<file path="src/rtl/halo_exchange_controller.sv">
// halo_exchange_controller
// Runs the halo-exchange phase for one channel group. It sends local halo
// partial sums to the eight neighbour tiles and buffers incoming neighbour
// writes in eight 2-entry FIFOs. The FIFOs drain round-robin into the
// accumulator-buffer accumulate port. cycle_done pulses once everything has
// been sent, every neighbour has reported done, and all FIFOs are empty.
module halo_exchange_controller #(
    parameter int  TILE_SIZE      = 128,
    parameter int  NEIGHBOR_COUNT = 8,
    localparam int CW             = $clog2(TILE_SIZE)
) (
    input  logic                      clk,
    input  logic                      reset,
    input  logic                      channel_group_done,
    input  logic                      halo_empty,
    input  logic                      out_valid,
    output logic                      out_ready,
    input  logic [2:0]                out_neighbor,
    input  logic [CW-1:0]             out_row,
    input  logic [CW-1:0]             out_column,
    input  logic [7:0]                out_value,
    input  logic                      out_last,
    input  logic [NEIGHBOR_COUNT-1:0] neighbor_cts,
    output logic [7:0]                neighbor_output_value        [NEIGHBOR_COUNT],
    output logic [CW-1:0]             neighbor_output_row          [NEIGHBOR_COUNT],
    output logic [CW-1:0]             neighbor_output_column       [NEIGHBOR_COUNT],
    output logic [NEIGHBOR_COUNT-1:0] neighbor_output_write_enable,
    input  logic [7:0]                neighbor_input_value         [NEIGHBOR_COUNT],
    input  logic [CW-1:0]             neighbor_input_row           [NEIGHBOR_COUNT],
    input  logic [CW-1:0]             neighbor_input_column        [NEIGHBOR_COUNT],
    input  logic [NEIGHBOR_COUNT-1:0] neighbor_input_write_enable,
    input  logic [NEIGHBOR_COUNT-1:0] neighbor_exchange_done,
    output logic                      clear_to_send,
    output logic                      exchange_done,
    output logic                      buf_valid,
    input  logic                      buf_ready,
    output logic [CW-1:0]             buf_row,
    output logic [CW-1:0]             buf_column,
    output logic [7:0]                buf_value,
    output logic                      cycle_done,
    output logic                      exchange_error
);

    localparam int IDW = 3;

    typedef enum logic [1:0] {IDLE, SEND, WAIT, FINISH} state_t;

    state_t state_reg;

    logic           handshake;
    logic           pop_en;
    logic           grant_valid;
    logic [IDW-1:0] grant;
    logic [IDW-1:0] rr_reg;
    logic           fifos_ok;
    logic           all_drained;

    logic [NEIGHBOR_COUNT-1:0]         push;
    logic [NEIGHBOR_COUNT-1:0]         pop;
    logic [NEIGHBOR_COUNT-1:0]         drop;
    logic [NEIGHBOR_COUNT-1:0]         nonempty;
    logic [NEIGHBOR_COUNT-1:0]         count_le1;
    logic [NEIGHBOR_COUNT-1:0][CW-1:0] head_row;
    logic [NEIGHBOR_COUNT-1:0][CW-1:0] head_column;
    logic [NEIGHBOR_COUNT-1:0][7:0]    head_value;

    // Outgoing stream is only accepted while sending, and only when the
    // addressed neighbour can take a write this cycle.
    assign out_ready = (state_reg == SEND) && neighbor_cts[out_neighbor];
    assign handshake = out_valid && out_ready;

    // clear_to_send is registered, so it must look at the next-state counts.
    // That way a neighbour that saw it high can still write without overflow.
    assign fifos_ok    = &count_le1;
    assign all_drained = (&neighbor_exchange_done) && !(|nonempty);

    // Phase sequencer with registered status outputs.
    always_ff @(posedge clk or posedge reset) begin
        if (reset) begin
            state_reg     <= IDLE;
            exchange_done <= 1'b0;
            clear_to_send <= 1'b0;
            cycle_done    <= 1'b0;
        end else begin
            cycle_done <= 1'b0;
            case (state_reg)
                IDLE: begin
                    clear_to_send <= channel_group_done && fifos_ok;
                    if (channel_group_done) begin
                        if (halo_empty) begin
                            state_reg     <= WAIT;
                            exchange_done <= 1'b1;
                        end else begin
                            state_reg <= SEND;
                        end
                    end
                end
                SEND: begin
                    clear_to_send <= fifos_ok;
                    if (handshake && out_last) begin
                        state_reg     <= WAIT;
                        exchange_done <= 1'b1;
                    end
                end
                WAIT: begin
                    clear_to_send <= fifos_ok;
                    if (all_drained) begin
                        state_reg  <= FINISH;
                        cycle_done <= 1'b1;
                    end
                end
                default: begin
                    state_reg     <= IDLE;
                    exchange_done <= 1'b0;
                    clear_to_send <= 1'b0;
                end
            endcase
        end
    end

    // Neighbour write ports: only the addressed port is updated, and its enable pulses for one cycle.
    always_ff @(posedge clk or posedge reset) begin
        if (reset) begin
            for (int i = 0; i < NEIGHBOR_COUNT; i++) begin
                neighbor_output_value[i]  <= '0;
                neighbor_output_row[i]    <= '0;
                neighbor_output_column[i] <= '0;
            end
            neighbor_output_write_enable <= '0;
        end else begin
            neighbor_output_write_enable <= '0;
            if (handshake) begin
                neighbor_output_write_enable[out_neighbor] <= 1'b1;
                neighbor_output_value[out_neighbor]        <= out_value;
                neighbor_output_row[out_neighbor]          <= out_row;
                neighbor_output_column[out_neighbor]       <= out_column;
            end
        end
    end

    // Per-neighbour 2-entry FIFOs. A write that arrives while the FIFO is
    // full, or while the tile is idle, is dropped and flagged as an error.
    for (genvar gi = 0; gi < NEIGHBOR_COUNT; gi++) begin : g_fifo
        logic [CW-1:0] row_mem    [2];
        logic [CW-1:0] column_mem [2];
        logic [7:0]    value_mem  [2];
        logic          wr_ptr_reg;
        logic          rd_ptr_reg;
        logic [1:0]    count_reg;
        logic [1:0]    count_next;

        assign push[gi]        = neighbor_input_write_enable[gi] && (state_reg != IDLE)
                                 && (count_reg != 2'd2);
        assign drop[gi]        = neighbor_input_write_enable[gi] && !push[gi];
        assign pop[gi]         = pop_en && (grant == IDW'(gi));
        assign nonempty[gi]    = (count_reg != 2'd0);
        assign count_le1[gi]   = ~count_next[1];
        assign head_row[gi]    = row_mem[rd_ptr_reg];
        assign head_column[gi] = column_mem[rd_ptr_reg];
        assign head_value[gi]  = value_mem[rd_ptr_reg];

        // Occupancy after this cycle's push/pop; a simultaneous push and pop leaves it unchanged.
        always_comb begin
            count_next = count_reg;
            if (push[gi] && !pop[gi]) begin
                count_next = count_reg + 2'd1;
            end else if (pop[gi] && !push[gi]) begin
                count_next = count_reg - 2'd1;
            end
        end

        // Entry storage; contents are don't-care until the count covers them.
        always_ff @(posedge clk) begin
            if (push[gi]) begin
                row_mem[wr_ptr_reg]    <= neighbor_input_row[gi];
                column_mem[wr_ptr_reg] <= neighbor_input_column[gi];
                value_mem[wr_ptr_reg]  <= neighbor_input_value[gi];
            end
        end

        // Pointer and count bookkeeping; reset flushes the FIFO.
        always_ff @(posedge clk or posedge reset) begin
            if (reset) begin
                wr_ptr_reg <= 1'b0;
                rd_ptr_reg <= 1'b0;
                count_reg  <= 2'd0;
            end else begin
                if (push[gi]) begin
                    wr_ptr_reg <= ~wr_ptr_reg;
                end
                if (pop[gi]) begin
                    rd_ptr_reg <= ~rd_ptr_reg;
                end
                count_reg <= count_next;
            end
        end
    end

    // Round-robin grant: the first non-empty FIFO at or after rr, wrapping at eight.
    always_comb begin
        logic [IDW-1:0] idx;
        idx         = '0;
        grant_valid = 1'b0;
        grant       = '0;
        for (int k = 0; k < NEIGHBOR_COUNT; k++) begin
            idx = rr_reg + IDW'(k);
            if (!grant_valid && nonempty[idx]) begin
                grant_valid = 1'b1;
                grant       = idx;
            end
        end
    end

    assign pop_en     = grant_valid && buf_ready;
    assign buf_valid  = grant_valid;
    assign buf_row    = grant_valid ? head_row[grant]    : '0;
    assign buf_column = grant_valid ? head_column[grant] : '0;
    assign buf_value  = grant_valid ? head_value[grant]  : '0;

    // Arbiter pointer advances past the served FIFO; the error flag is sticky until reset.
    always_ff @(posedge clk or posedge reset) begin
        if (reset) begin
            rr_reg         <= '0;
            exchange_error <= 1'b0;
        end else begin
            if (pop_en) begin
                rr_reg <= grant + IDW'(1);
            end
            if (|drop) begin
                exchange_error <= 1'b1;
            end
        end
    end

endmodule
</file>
<file path="config.mk">
export PLATFORM = asap7
export DESIGN_NAME = halo_exchange_controller
export DESIGN_NICKNAME = d
export VERILOG_FILES = /design/src/rtl/halo_exchange_controller.sv
export SDC_FILE = /design/constraint.sdc
export NUM_CORES = 1
export LEC_CHECK = 0
export BUFFER_PORTS_ARGS = -buffer_cell BUFx4_ASAP7_75t_R
export CORE_MARGIN = 2.5
export CORE_UTILIZATION = 50
export CORNER = WC
export DETAILED_ROUTE_END_ITERATION = 12
export PLACE_DENSITY_LB_ADDON = 0.15
export SLEW_MARGIN = 20
export SYNTH_ARGS = -nofsm -noshare
export SYNTH_HDL_FRONTEND = slang
export SYNTH_SLANG_ARGS = --single-unit
</file>
<file path="constraint.sdc">
# times in ps, capacitances in fF
create_clock -name clk -period 1080 [get_ports clk]
set_clock_uncertainty 10 [all_clocks]
set_input_delay 108 -clock clk [delete_from_list [all_inputs] [get_ports clk]]
set_output_delay 108 -clock clk [all_outputs]
set_load 5 [all_outputs]
</file>
==> flow_summary_export.csv, run 1 <==
group,metric,value,unit
clocking,insertion_delay,136,ps
clocking,cts-root-buf,"BUFx8",
detailed_routing,m2_length,3990,um
synthesis,synth_top_area_cell,"DFFHQNx1",
final_layout,reg_top3,"g_fifo.value_mem: 128 flops, g_fifo.column_mem: 112 flops, g_fifo.row_mem: 112 flops",
hold_path,hold_class,"input port to flip-flop",
placed_design,gp_congestion,0.613,
final_layout,area_delta_synth_final,20.1,%
global_routing,grt_usage,11.7,%
timing,clock.fmax,895,MHz
timing,worst_slew_pin_slew,240,ps
timing,finalSetupViolations,22,
synthesis,synth.avg_cell_area,0.132,um^2
final_layout,top_register,"g_fifo.value_mem",
setup_path,critPathLaunch,"rr_reg[0]",
die,fp.coreArea,781,um^2
clocking,cts_tree,"built",
placed_design,dp_slack,42.9,ps
global_routing,grt-ovfl-total,0,
global_routing,grt_pass1_wl,16200,um
final_layout,nets,3935,
setup_path,critPathKind,"flip-flop to primary output",
run,drv_cap,0,
placed_design,hpwlAfterDp,8650,um
detailed_routing,wirelength,11200,um
setup_path,worstPathRequired,962,ps
synthesis,yosys-top-cells-count,"INVx1, AO21x1, NOR2x1, DFFHQNx1, OA21x2",
synthesis,synth_top_area_share,25.9,%
synthesis,seq_area_frac_synth,47.4,%
setup_path,crit_arrival,1000,ps
timing,slew_viol_final,0,
setup_path,rrSetupSlack,146,ps
die,io_pins,444,
setup_path,max_stage_delay,94,ps
synthesis,async_reset_ff_share,39.0,%
setup_path,slowest_stage,"DFFASRHQNx1",
detailed_routing,drt-vias-per-instance,7.38,
clocking,path_clk_slew,24,ps
synthesis,netlist_instances,3004,
hold_path,worst_hold_startpoint,"neighbor_input_column[34]",
detailed_routing,route.m4.wl,1610,um
setup_path,end_kind,"primary output",
setup_path,path_common_cell,"OR4x1",
detailed_routing,route.detailed.drc,0,
synthesis,synth.top_cells.by_area,"DFFHQNx1, DFFASRHQNx1, AO21x1",
die,initial_utilization,50.8,%
setup_path,cp_cell_sequence,"BUFx10 -> XNOR2x2 -> OA211x2 -> OA21x2 -> AO221x1 -> OR4x1 -> BUFx3 -> OR4x1 -> AND3x2 -> AND2x6 -> OA211x2 -> OR4x1 -> AND3x1 -> BUFx4",
final_layout,antenna_cells,0,
clocking,htree_levels,2,
setup_path,cp_max_fo,19,
synthesis,synthDistinctLibCells,38,
timing,slew_headroom,24.9,%
detailed_routing,vias,29400,
status,status,"finished with violations",
status,violations,"negative setup slack",
detailed_routing,wl_per_cell,2.82,um
clocking,clock_path_buffers,3,
synthesis,synth_warnings,1,
setup_path,r2r_end,"clear_to_send",
clocking,numCtsBuffers,35,
detailed_routing,drt_iter0_drc,731,
clocking,numClockSinks,577,
final_layout,largest_reg_flops,128,
synthesis,yosys.cell_count.top_type,"INVx1",
placed_design,numPortBuffers,443,
setup_path,rr_startpoint,"rr_reg[0]",
global_routing,grt_pass1_vias,25900,
detailed_routing,route.m3.wl,5080,um
placed_design,place_inst,3816,
global_routing,grt_max_degree,96,
final_layout,fin_cells,3985,
timing,period_needed,1118,ps
power_and_ir_drop,p_per_area,6940,nW/um^2
timing,holdWs,8.89,ps
synthesis,synth_area,397,um^2
timing,rsz0062_at_grt,"true",
die,die_w,33.2,um
timing,period_share,103,%
die,dieArea,1100,um^2
timing,hold_viol,0,
detailed_routing,dr.pass1.iters,4,
final_layout,drive_gt1_share,37.2,%
timing,setup_slack,-37.6,ps
die,chipHeight,33.2,um
setup_path,start_kind,"flip-flop",
setup_path,reg2regPathDepth,14,
power_and_ir_drop,p_leak,5800,nW
synthesis,ys_ff_latch,577,
synthesis,ys.flop_type,"DFFHQNx1",
die,rows,103,
power_and_ir_drop,ir_drop,0.00407,V
setup_path,timing.critical_path.to,"buf_column[0]",
detailed_routing,ant_nets,0,
## per-stage QoR
step / instance area (um^2) / total power, mW / setup TNS (ps) / util, %
finish: 476 / 3.31 / -388 / 61.0
global route: 476 / 3.40 / -882 / 61.0
CTS: 470 / 3.26 / -425 / 60.2
detailed placement: 451 / 2.82 / 0 / 57.8
global placement: 451 / 2.81 / 0 / 57.7
floorplan: 406 / 2.41 / 0 / -
## critical path, delay by kind of cell, from the launching register on
kind	cells	cell delay, ps
xor gates and xnor gates	1	64
DFF	1	94
buffers and inverters	3	132
AOI/OAI and AO/OA	4	221
and+or+nand+nor	6	339
## worst min path at each step
| stage | cells after the start | slack [ps] | to |
|---|---|---|---|
| after detailed placement | 1 | 86 | exchange_done |
| after floorplan | 1 | 76 | exchange_done |
| final | 2 | 9 | g_fifo[3].column_mem[1][6] |
| after global placement | 1 | 80 | exchange_done |
| after CTS | 2 | 0.0002 | g_fifo[4].row_mem[1][3] |
| after global routing | 2 | 0.02 | g_fifo[3].row_mem[0][3] |
## cells in the final DEF, fill, tap and decap left out, types with 6 or more instances in the layout
master / synthesis / layout
AND2x2: 36 / 33
AND3x1: 50 / 39
AND3x2: 0 / 11
AND4x1: 7 / 7
AO21x1: 393 / 393
AO32x1: 6 / 6
AOI21x1: 11 / 11
BUFx16f: 0 / 34
BUFx2: 168 / 139
BUFx3: 5 / 17
BUFx4: 0 / 431
BUFx4f: 2 / 13
BUFx6f: 3 / 16
BUFx8: 0 / 8
DFFASRHQNx1: 225 / 225
DFFHQNx1: 352 / 352
INVx1: 404 / 400
NAND2x1: 213 / 212
NAND3x1: 7 / 7
NOR2x1: 368 / 368
OA211x2: 184 / 184
OA21x2: 232 / 232
OAI21x1: 10 / 10
OR2x2: 187 / 187
OR3x1: 18 / 18
OR4x1: 50 / 50
TIEHIx1: 1 / 225
XNOR2x2: 31 / 31
XOR2x2: 9 / 9
## final cells by class
class,count,area [um^2]
fill,4101,304
sequential,577,188
multi-input combinational,1842,178
timing repair buffer,616,60.6
inverter,406,17.9
clock buffer,51,13.2
tie,225,9.84
tap,258,7.52
clock inverter,10,1.30
## where the power goes
group	total [mW]	leakage, nW	switching [mW]	internal (mW)
logic	2.00	4000	1.02	0.983
registers	0.917	1500	0.147	0.769
clock network	0.383	302	0.178	0.205
## metal layers
| layer | track usage, % | share of wire (%) | vias to the layer above |
|---|---|---|---|
| M1 | - | - | 10900 |
| M2 | 26.0 | 36 | 16100 |
| M3 | 22.4 | 45 | 2092 |
| M4 | 5.68 | 14 | 343 |
| M5 | 3.51 | 4.8 | 2 |
| M6 | 0 | 0 | 0 |
| M7 | 0 | 0 | - |
## cells by family (layout without fill, tap and decap cells)
group	after synthesis	in the layout	share of synthesized area [%]
other cells	1	225	0.0110
xor+xnor	40	40	1.62
simple gates	942	942	21.2
flops	577	577	47.4
compound gates	860	860	21.9
buf+inv	584	1083	7.85
## timing repair
action | CTS | global route
hold buffers | 26 | 62
setup endpoints to repair | 22 | 22
hold endpoints to repair | 46 | 134
cloned | 1 | 0
resized for setup | 38 | 26
pin swaps | 10 | 1
setup buffers | 11 | 1
No activity file was read; power rests on OpenSTA's default activity.
==> inputs of run 2 (changes only) <==
--- a/config.mk
+++ b/config.mk
@@ -5,6 +5,7 @@
 export SDC_FILE = /design/constraint.sdc
 export NUM_CORES = 1
 export LEC_CHECK = 0
+export ABC_AREA = 1
 export BUFFER_PORTS_ARGS = -buffer_cell BUFx4_ASAP7_75t_R
 export CORE_MARGIN = 2.5
 export CORE_UTILIZATION = 50
==> flow_summary_export.csv, run 2 <==
group,metric,value,unit
global_routing,grt_pass1_vias,26000,
global_routing,grt_pass1_wl,16200,um
clocking,numClockSinks,577,
run,drv_cap,0,
setup_path,worstPathRequired,962,ps
die,dieArea,1120,um^2
synthesis,synth_warnings,1,
synthesis,synth_top_area_cell,"DFFHQNx1",
synthesis,synthDistinctLibCells,38,
die,initial_utilization,50.8,%
die,rows,104,
setup_path,start_kind,"flip-flop",
final_layout,area_delta_synth_final,19.8,%
status,status,"finished with violations",
synthesis,async_reset_ff_share,39.0,%
detailed_routing,drt-vias-per-instance,7.26,
final_layout,final_cell_mix,"NOR2x1, AO21x1, BUFx4",
detailed_routing,route.detailed.drc,0,
timing,period_share,103,%
clocking,insertion_delay,132,ps
timing,slew_headroom,25.9,%
die,die_w,33.5,um
detailed_routing,drt_iter0_drc,752,
status,violations,"negative setup slack",
timing,worst_slew_pin_slew,237,ps
placed_design,gp_congestion,0.613,
timing,rsz0062_at_grt,"true",
detailed_routing,ant_nets,0,
final_layout,drive_gt1_share,22.3,%
synthesis,synth_top_area_share,25.3,%
synthesis,synth.top_cells.by_area,"DFFHQNx1, DFFASRHQNx1, NOR2x1",
timing,slew_viol_final,0,
placed_design,hpwlAfterDp,8640,um
final_layout,reg_top3,"g_fifo.value_mem: 128 flops, g_fifo.column_mem: 112 flops, g_fifo.row_mem: 112 flops",
detailed_routing,wl_per_cell,2.82,um
die,io_pins,444,
setup_path,critPathKind,"flip-flop to primary output",
synthesis,yosys-top-cells-count,"NOR2x1, AO21x1, DFFHQNx1, INVx1, DFFASRHQNx1",
timing,setup_slack,-30.6,ps
clocking,clock_path_buffers,3,
timing,clock.fmax,900,MHz
final_layout,antenna_cells,0,
clocking,path_clk_slew,22,ps
synthesis,synth.avg_cell_area,0.133,um^2
setup_path,crit_arrival,993,ps
timing,finalSetupTns,-416,ps
final_layout,fin_cells,4002,
detailed_routing,dr.pass1.iters,4,
setup_path,cp_max_fo,6,
final_layout,top_register,"g_fifo.value_mem",
clocking,cts-root-buf,"BUFx8",
final_layout,largest_reg_flops,128,
global_routing,grt_max_degree,65,
synthesis,ys.flop_type,"DFFHQNx1",
setup_path,end_kind,"primary output",
placed_design,numPortBuffers,443,
synthesis,yosys.cell_count.top_type,"NOR2x1",
die,chipHeight,33.5,um
die,fp.coreArea,799,um^2
synthesis,synth_area,406,um^2
clocking,htree_levels,2,
final_layout,final_common_cell,"NOR2x1",
clocking,numCtsBuffers,35,
placed_design,dp_slack,30.2,ps
synthesis,ys_ff_latch,577,
global_routing,grt-ovfl-total,0,
timing,period_needed,1111,ps
detailed_routing,vias,29000,
clocking,cts_tree,"built",
synthesis,netlist_instances,3066,
placed_design,place_inst,3863,
detailed_routing,wirelength,11300,um
synthesis,seq_area_frac_synth,46.3,%
timing,hold_viol,0,
global_routing,grt_usage,11.6,%
final_layout,nets,3951,
timing,finalSetupViolations,22,
hold_path,hold_class,"input port to flip-flop",
run 2: cell count changes in the layout (fill, tap and decap cells not counted), sizes merged, moves of 109 or more:
cell   delta
NOR2    +323
OR2     -187
OA211   -177
NAND2   -109
AO21    +251
OA21    -225
run 2: worst max-delay path, cell delays in order (launching register included):
cell	delay [ps]
DFFASRHQNx1	111
BUFx10	55
BUFx6f	28
AOI21x1	21
INVx1	24
BUFx3	31
AOI21x1	20
OAI21x1	18
NAND2x1	41
NOR3x1	38
NAND3x1	44
BUFx6f	38
NOR3x1	17
NOR2x1	24
NAND2x1	25
NOR2x2	30
BUFx6f	32
NOR2x2	25
BUFx2	49
AO22x1	45
OR4x1	63
AND3x2	39
BUFx6f	32
run 2: what timing repair did:
action                                 in CTS  in global routing
cloned                                     10                  3
hold buffers                                0                  1
pin swaps                                  55                 46
gates resized for setup                   107                 24
setup buffers                              49                 16
endpoints found under the hold margin       0                 23
setup endpoints to repair                  22                 22
run 2: worst paths after layout:
path,startpoint,to,slack (ps),cells past startpoint
worst max-delay path,rr_reg[0],buf_value[4],-31,22
worst min-delay path,neighbor_input_row[43],g_fifo[1].row_mem[0][1],10,2
worst max register to register,rr_reg[0],clear_to_send,68,22
worst min register to register,g_fifo[1].value_mem[0][7],g_fifo[1].value_mem[0][7],95,2
max in group asynchronous,reset,g_fifo[0].count_reg[1],786,5
min in group asynchronous,reset,neighbor_output_value[56],11,3
run 2: stage by stage:
stage          area [um^2]  hold WS, ps  utilization (%)
6_report               487         9.50             60.9
5_1_grt                487        0.292             60.9
4_1_cts                483         3.04             60.5
3_5_place_dp           459         94.2             57.5
3_3_place_gp           459         94.5             57.5
2_1_floorplan          416         91.5                -
run 2: final cells by class:
type	instances	area (um^2)
fillers	4065	313
inverters	357	16.0
tie cells	225	9.84
multi-input cells	1949	190
repair buffers	574	59.4
well taps	261	7.61
clock buffers	53	15.4
flip-flops and latches	577	188
clock inverters	6	0.467
run 2: cell families (layout without fill, tap and decap cells):
logic type             Yosys count  in the layout  share of synthesized area, %
AND/OR/NAND/NOR               1027           1035                          23.5
flip-flops                     577            577                          46.3
XOR/XNOR                        39             39                          1.54
AO/OA/AOI/OAI                  875            875                          21.3
other                            1            225                        0.0108
buffers and inverters          547            990                          7.45
run 2: metal layers:
layer	GRT usage [%]	vias to the layer above	wire, um
M1	-	10900	-
M4	6.04	293	1700
M7	0	-	0
M2	25.5	15800	3910
M5	2.49	4	428
M3	23.0	1968	5230
M6	0	0	0
Power of run 2 is not shown: default switching activity piles up to over one toggle a cycle in this logic, so the estimate is an artifact.
==> inputs of run 3 (changes only) <==
==> constraint.sdc (replaced) <==
# times in ps, capacitances in fF
create_clock -name clk -period 1080 [get_ports clk]
set_clock_uncertainty 10 [all_clocks]
set_input_delay 216 -clock clk [delete_from_list [all_inputs] [get_ports clk]]
set_output_delay 216 -clock clk [all_outputs]
set_load 5 [all_outputs]
==> flow_summary_export.csv, run 3 (synthesis gave the netlist of run 2 again) <==
group,metric,value,unit
setup_path,critPathKind,"flip-flop to primary output",
clocking,cts_tree,"built",
setup_path,worstPathRequired,854,ps
detailed_routing,ant_nets,0,
clocking,numClockSinks,577,
setup_path,max_stage_delay,119,ps
setup_path,slowest_stage,"DFFASRHQNx1",
timing,slew_headroom,22.7,%
detailed_routing,wl_per_cell,2.82,um
hold_path,hold_class,"flip-flop to flip-flop",
final_layout,antenna_cells,0,
run,drv_cap,0,
die,die_w,33.5,um
timing,clock.fmax,838,MHz
final_layout,fillers,4193,
setup_path,cp_cell_sequence,"BUFx10 -> XNOR2x2 -> OAI21x1 -> AOI21x1 -> NOR2x2 -> AOI21x1 -> BUFx3 -> INVx1 -> OAI21x1 -> NAND2x1 -> NAND2x1 -> NOR2x1 -> NAND2x2 -> NOR2x2 -> BUFx10 -> AND3x1 -> OR4x1 -> AND3x1 -> BUFx4f",
setup_path,path_buf_inv,5,
die,dieArea,1120,um^2
detailed_routing,dr.pass1.iters,4,
final_layout,drive_gt1_share,21.8,%
timing,holdWs,95.3,ps
setup_path,end_kind,"primary output",
placed_design,place_inst,3875,
global_routing,grt_pass1_vias,26000,
die,initial_utilization,50.8,%
die,chipHeight,33.5,um
clocking,htree_levels,2,
setup_path,start_kind,"flip-flop",
clocking,insertion_delay,133,ps
clocking,numCtsBuffers,34,
placed_design,hpwlAfterDp,8780,um
clocking,path_clk_slew,24,ps
detailed_routing,vias,28900,
final_layout,final_cell_mix,"NOR2x1, AO21x1, BUFx4",
clocking,cts-root-buf,"BUFx8",
final_layout,largest_reg_flops,128,
placed_design,numPortBuffers,443,
detailed_routing,drt_iter0_drc,664,
timing,finalSetupViolations,22,
final_layout,nets,3930,
hold_path,hold_path_depth,2,
final_layout,final_common_cell,"NOR2x1",
setup_path,cp.depth,19,
detailed_routing,drt-vias-per-instance,7.26,
die,rows,104,
die,io_pins,444,
status,violations,"negative setup slack",
timing,setup_slack,-113,ps
setup_path,crit_arrival,967,ps
clocking,clock_path_buffers,3,
global_routing,grt-ovfl-total,0,
setup_path,crit_family,"simple AND/OR/NAND/NOR gates",
setup_path,cp_max_fo,22,
clocking,cts_hold_buffers,0,
die,fp.coreArea,799,um^2
global_routing,grt_usage,11.6,%
global_routing,grt_pass1_wl,16100,um
placed_design,gp_congestion,0.620,
global_routing,grt_max_degree,88,
final_layout,reg_top3,"g_fifo.value_mem: 128 flops, g_fifo.column_mem: 112 flops, g_fifo.row_mem: 112 flops",
final_layout,fin_cells,3982,
timing,worst_slew_pin_slew,247,ps
status,status,"finished with violations",
final_layout,top_register,"g_fifo.value_mem",
timing,period_needed,1193,ps
detailed_routing,route.detailed.drc,0,
timing,rsz0062_at_grt,"true",
timing,slew_viol_final,0,
final_layout,area_delta_synth_final,18.6,%
detailed_routing,wirelength,11200,um
timing,hold_viol,0,
setup_path,reg2regPathDepth,18,
timing,period_share,110,%
==> run 3: cell count changes in the layout (fill, tap and decap cells not counted), moves of 4 or more <==
cell | before | now
BUFx6f | 39 | 30
BUFx24 | 8 | 1
NOR2x2 | 20 | 16
BUFx2 | 66 | 62
NOR2x1 | 671 | 667
==> run 3: worst min-delay path: cells and delay by family (launching register included) <==
family / cells / cell delay [ps]
simple gates: 1 / 20
compound gates: 1 / 28
flops: 1 / 78
==> run 3: final timing paths <==
check	from	end	slack, ps
worst min-delay path	g_fifo[5].row_mem[0][1]	g_fifo[5].row_mem[0][1]	95
worst min register to register	g_fifo[5].row_mem[0][1]	g_fifo[5].row_mem[0][1]	95
min in group asynchronous	reset	g_fifo[7].wr_ptr_reg	120
max in group asynchronous	reset	neighbor_output_row[24]	716
worst max register to register	rr_reg[0]	clear_to_send	134
worst max-delay path	rr_reg[0]	buf_row[3]	-113
==> run 3: final cells by class <==
type	instances	area, um^2	area share [%]
clock buffers	52	13.6	2.83
clock inverters	7	0.554	0.115
inverters	357	16.0	3.31
multi-input cells	1942	189	39.2
flip-flops and latches	577	188	39.0
well taps	261	7.61	1.58
tie cells	225	9.84	2.04
repair buffers	561	57.2	11.9
==> run 3: what timing repair did <==
action / 4_1_cts / 5_1_grt
resized for setup: 73 / 32
cloned: 6 / 3
endpoints found under the setup margin: 22 / 23
pin swaps: 41 / 18
setup buffers: 28 / 9
==> run 3: per-layer routing <==
| layer | GRT usage (%) | wire length, um | vias up |
|---|---|---|---|
| M1 | - | - | 10900 |
| M2 | 25.5 | 3930 | 15700 |
| M3 | 22.6 | 5180 | 1965 |
| M4 | 5.66 | 1620 | 308 |
| M5 | 2.92 | 493 | 2 |
| M6 | 0 | 0 | 0 |
| M7 | 0 | 0 | - |
==> run 3: through the flow <==
stage	util, %	setup slack (ps)	instance area [um^2]	setup TNS (ps)
after floorplan	-	80.2	416	0
after global placement	57.6	6.15	461	0
after detailed placement	57.7	-7.06	461	-38.2
after CTS	60.0	-98.6	480	-2066
after global routing	60.3	-138	482	-2888
final	60.3	-113	482	-2296
Power of run 3 is left out for the same reason.
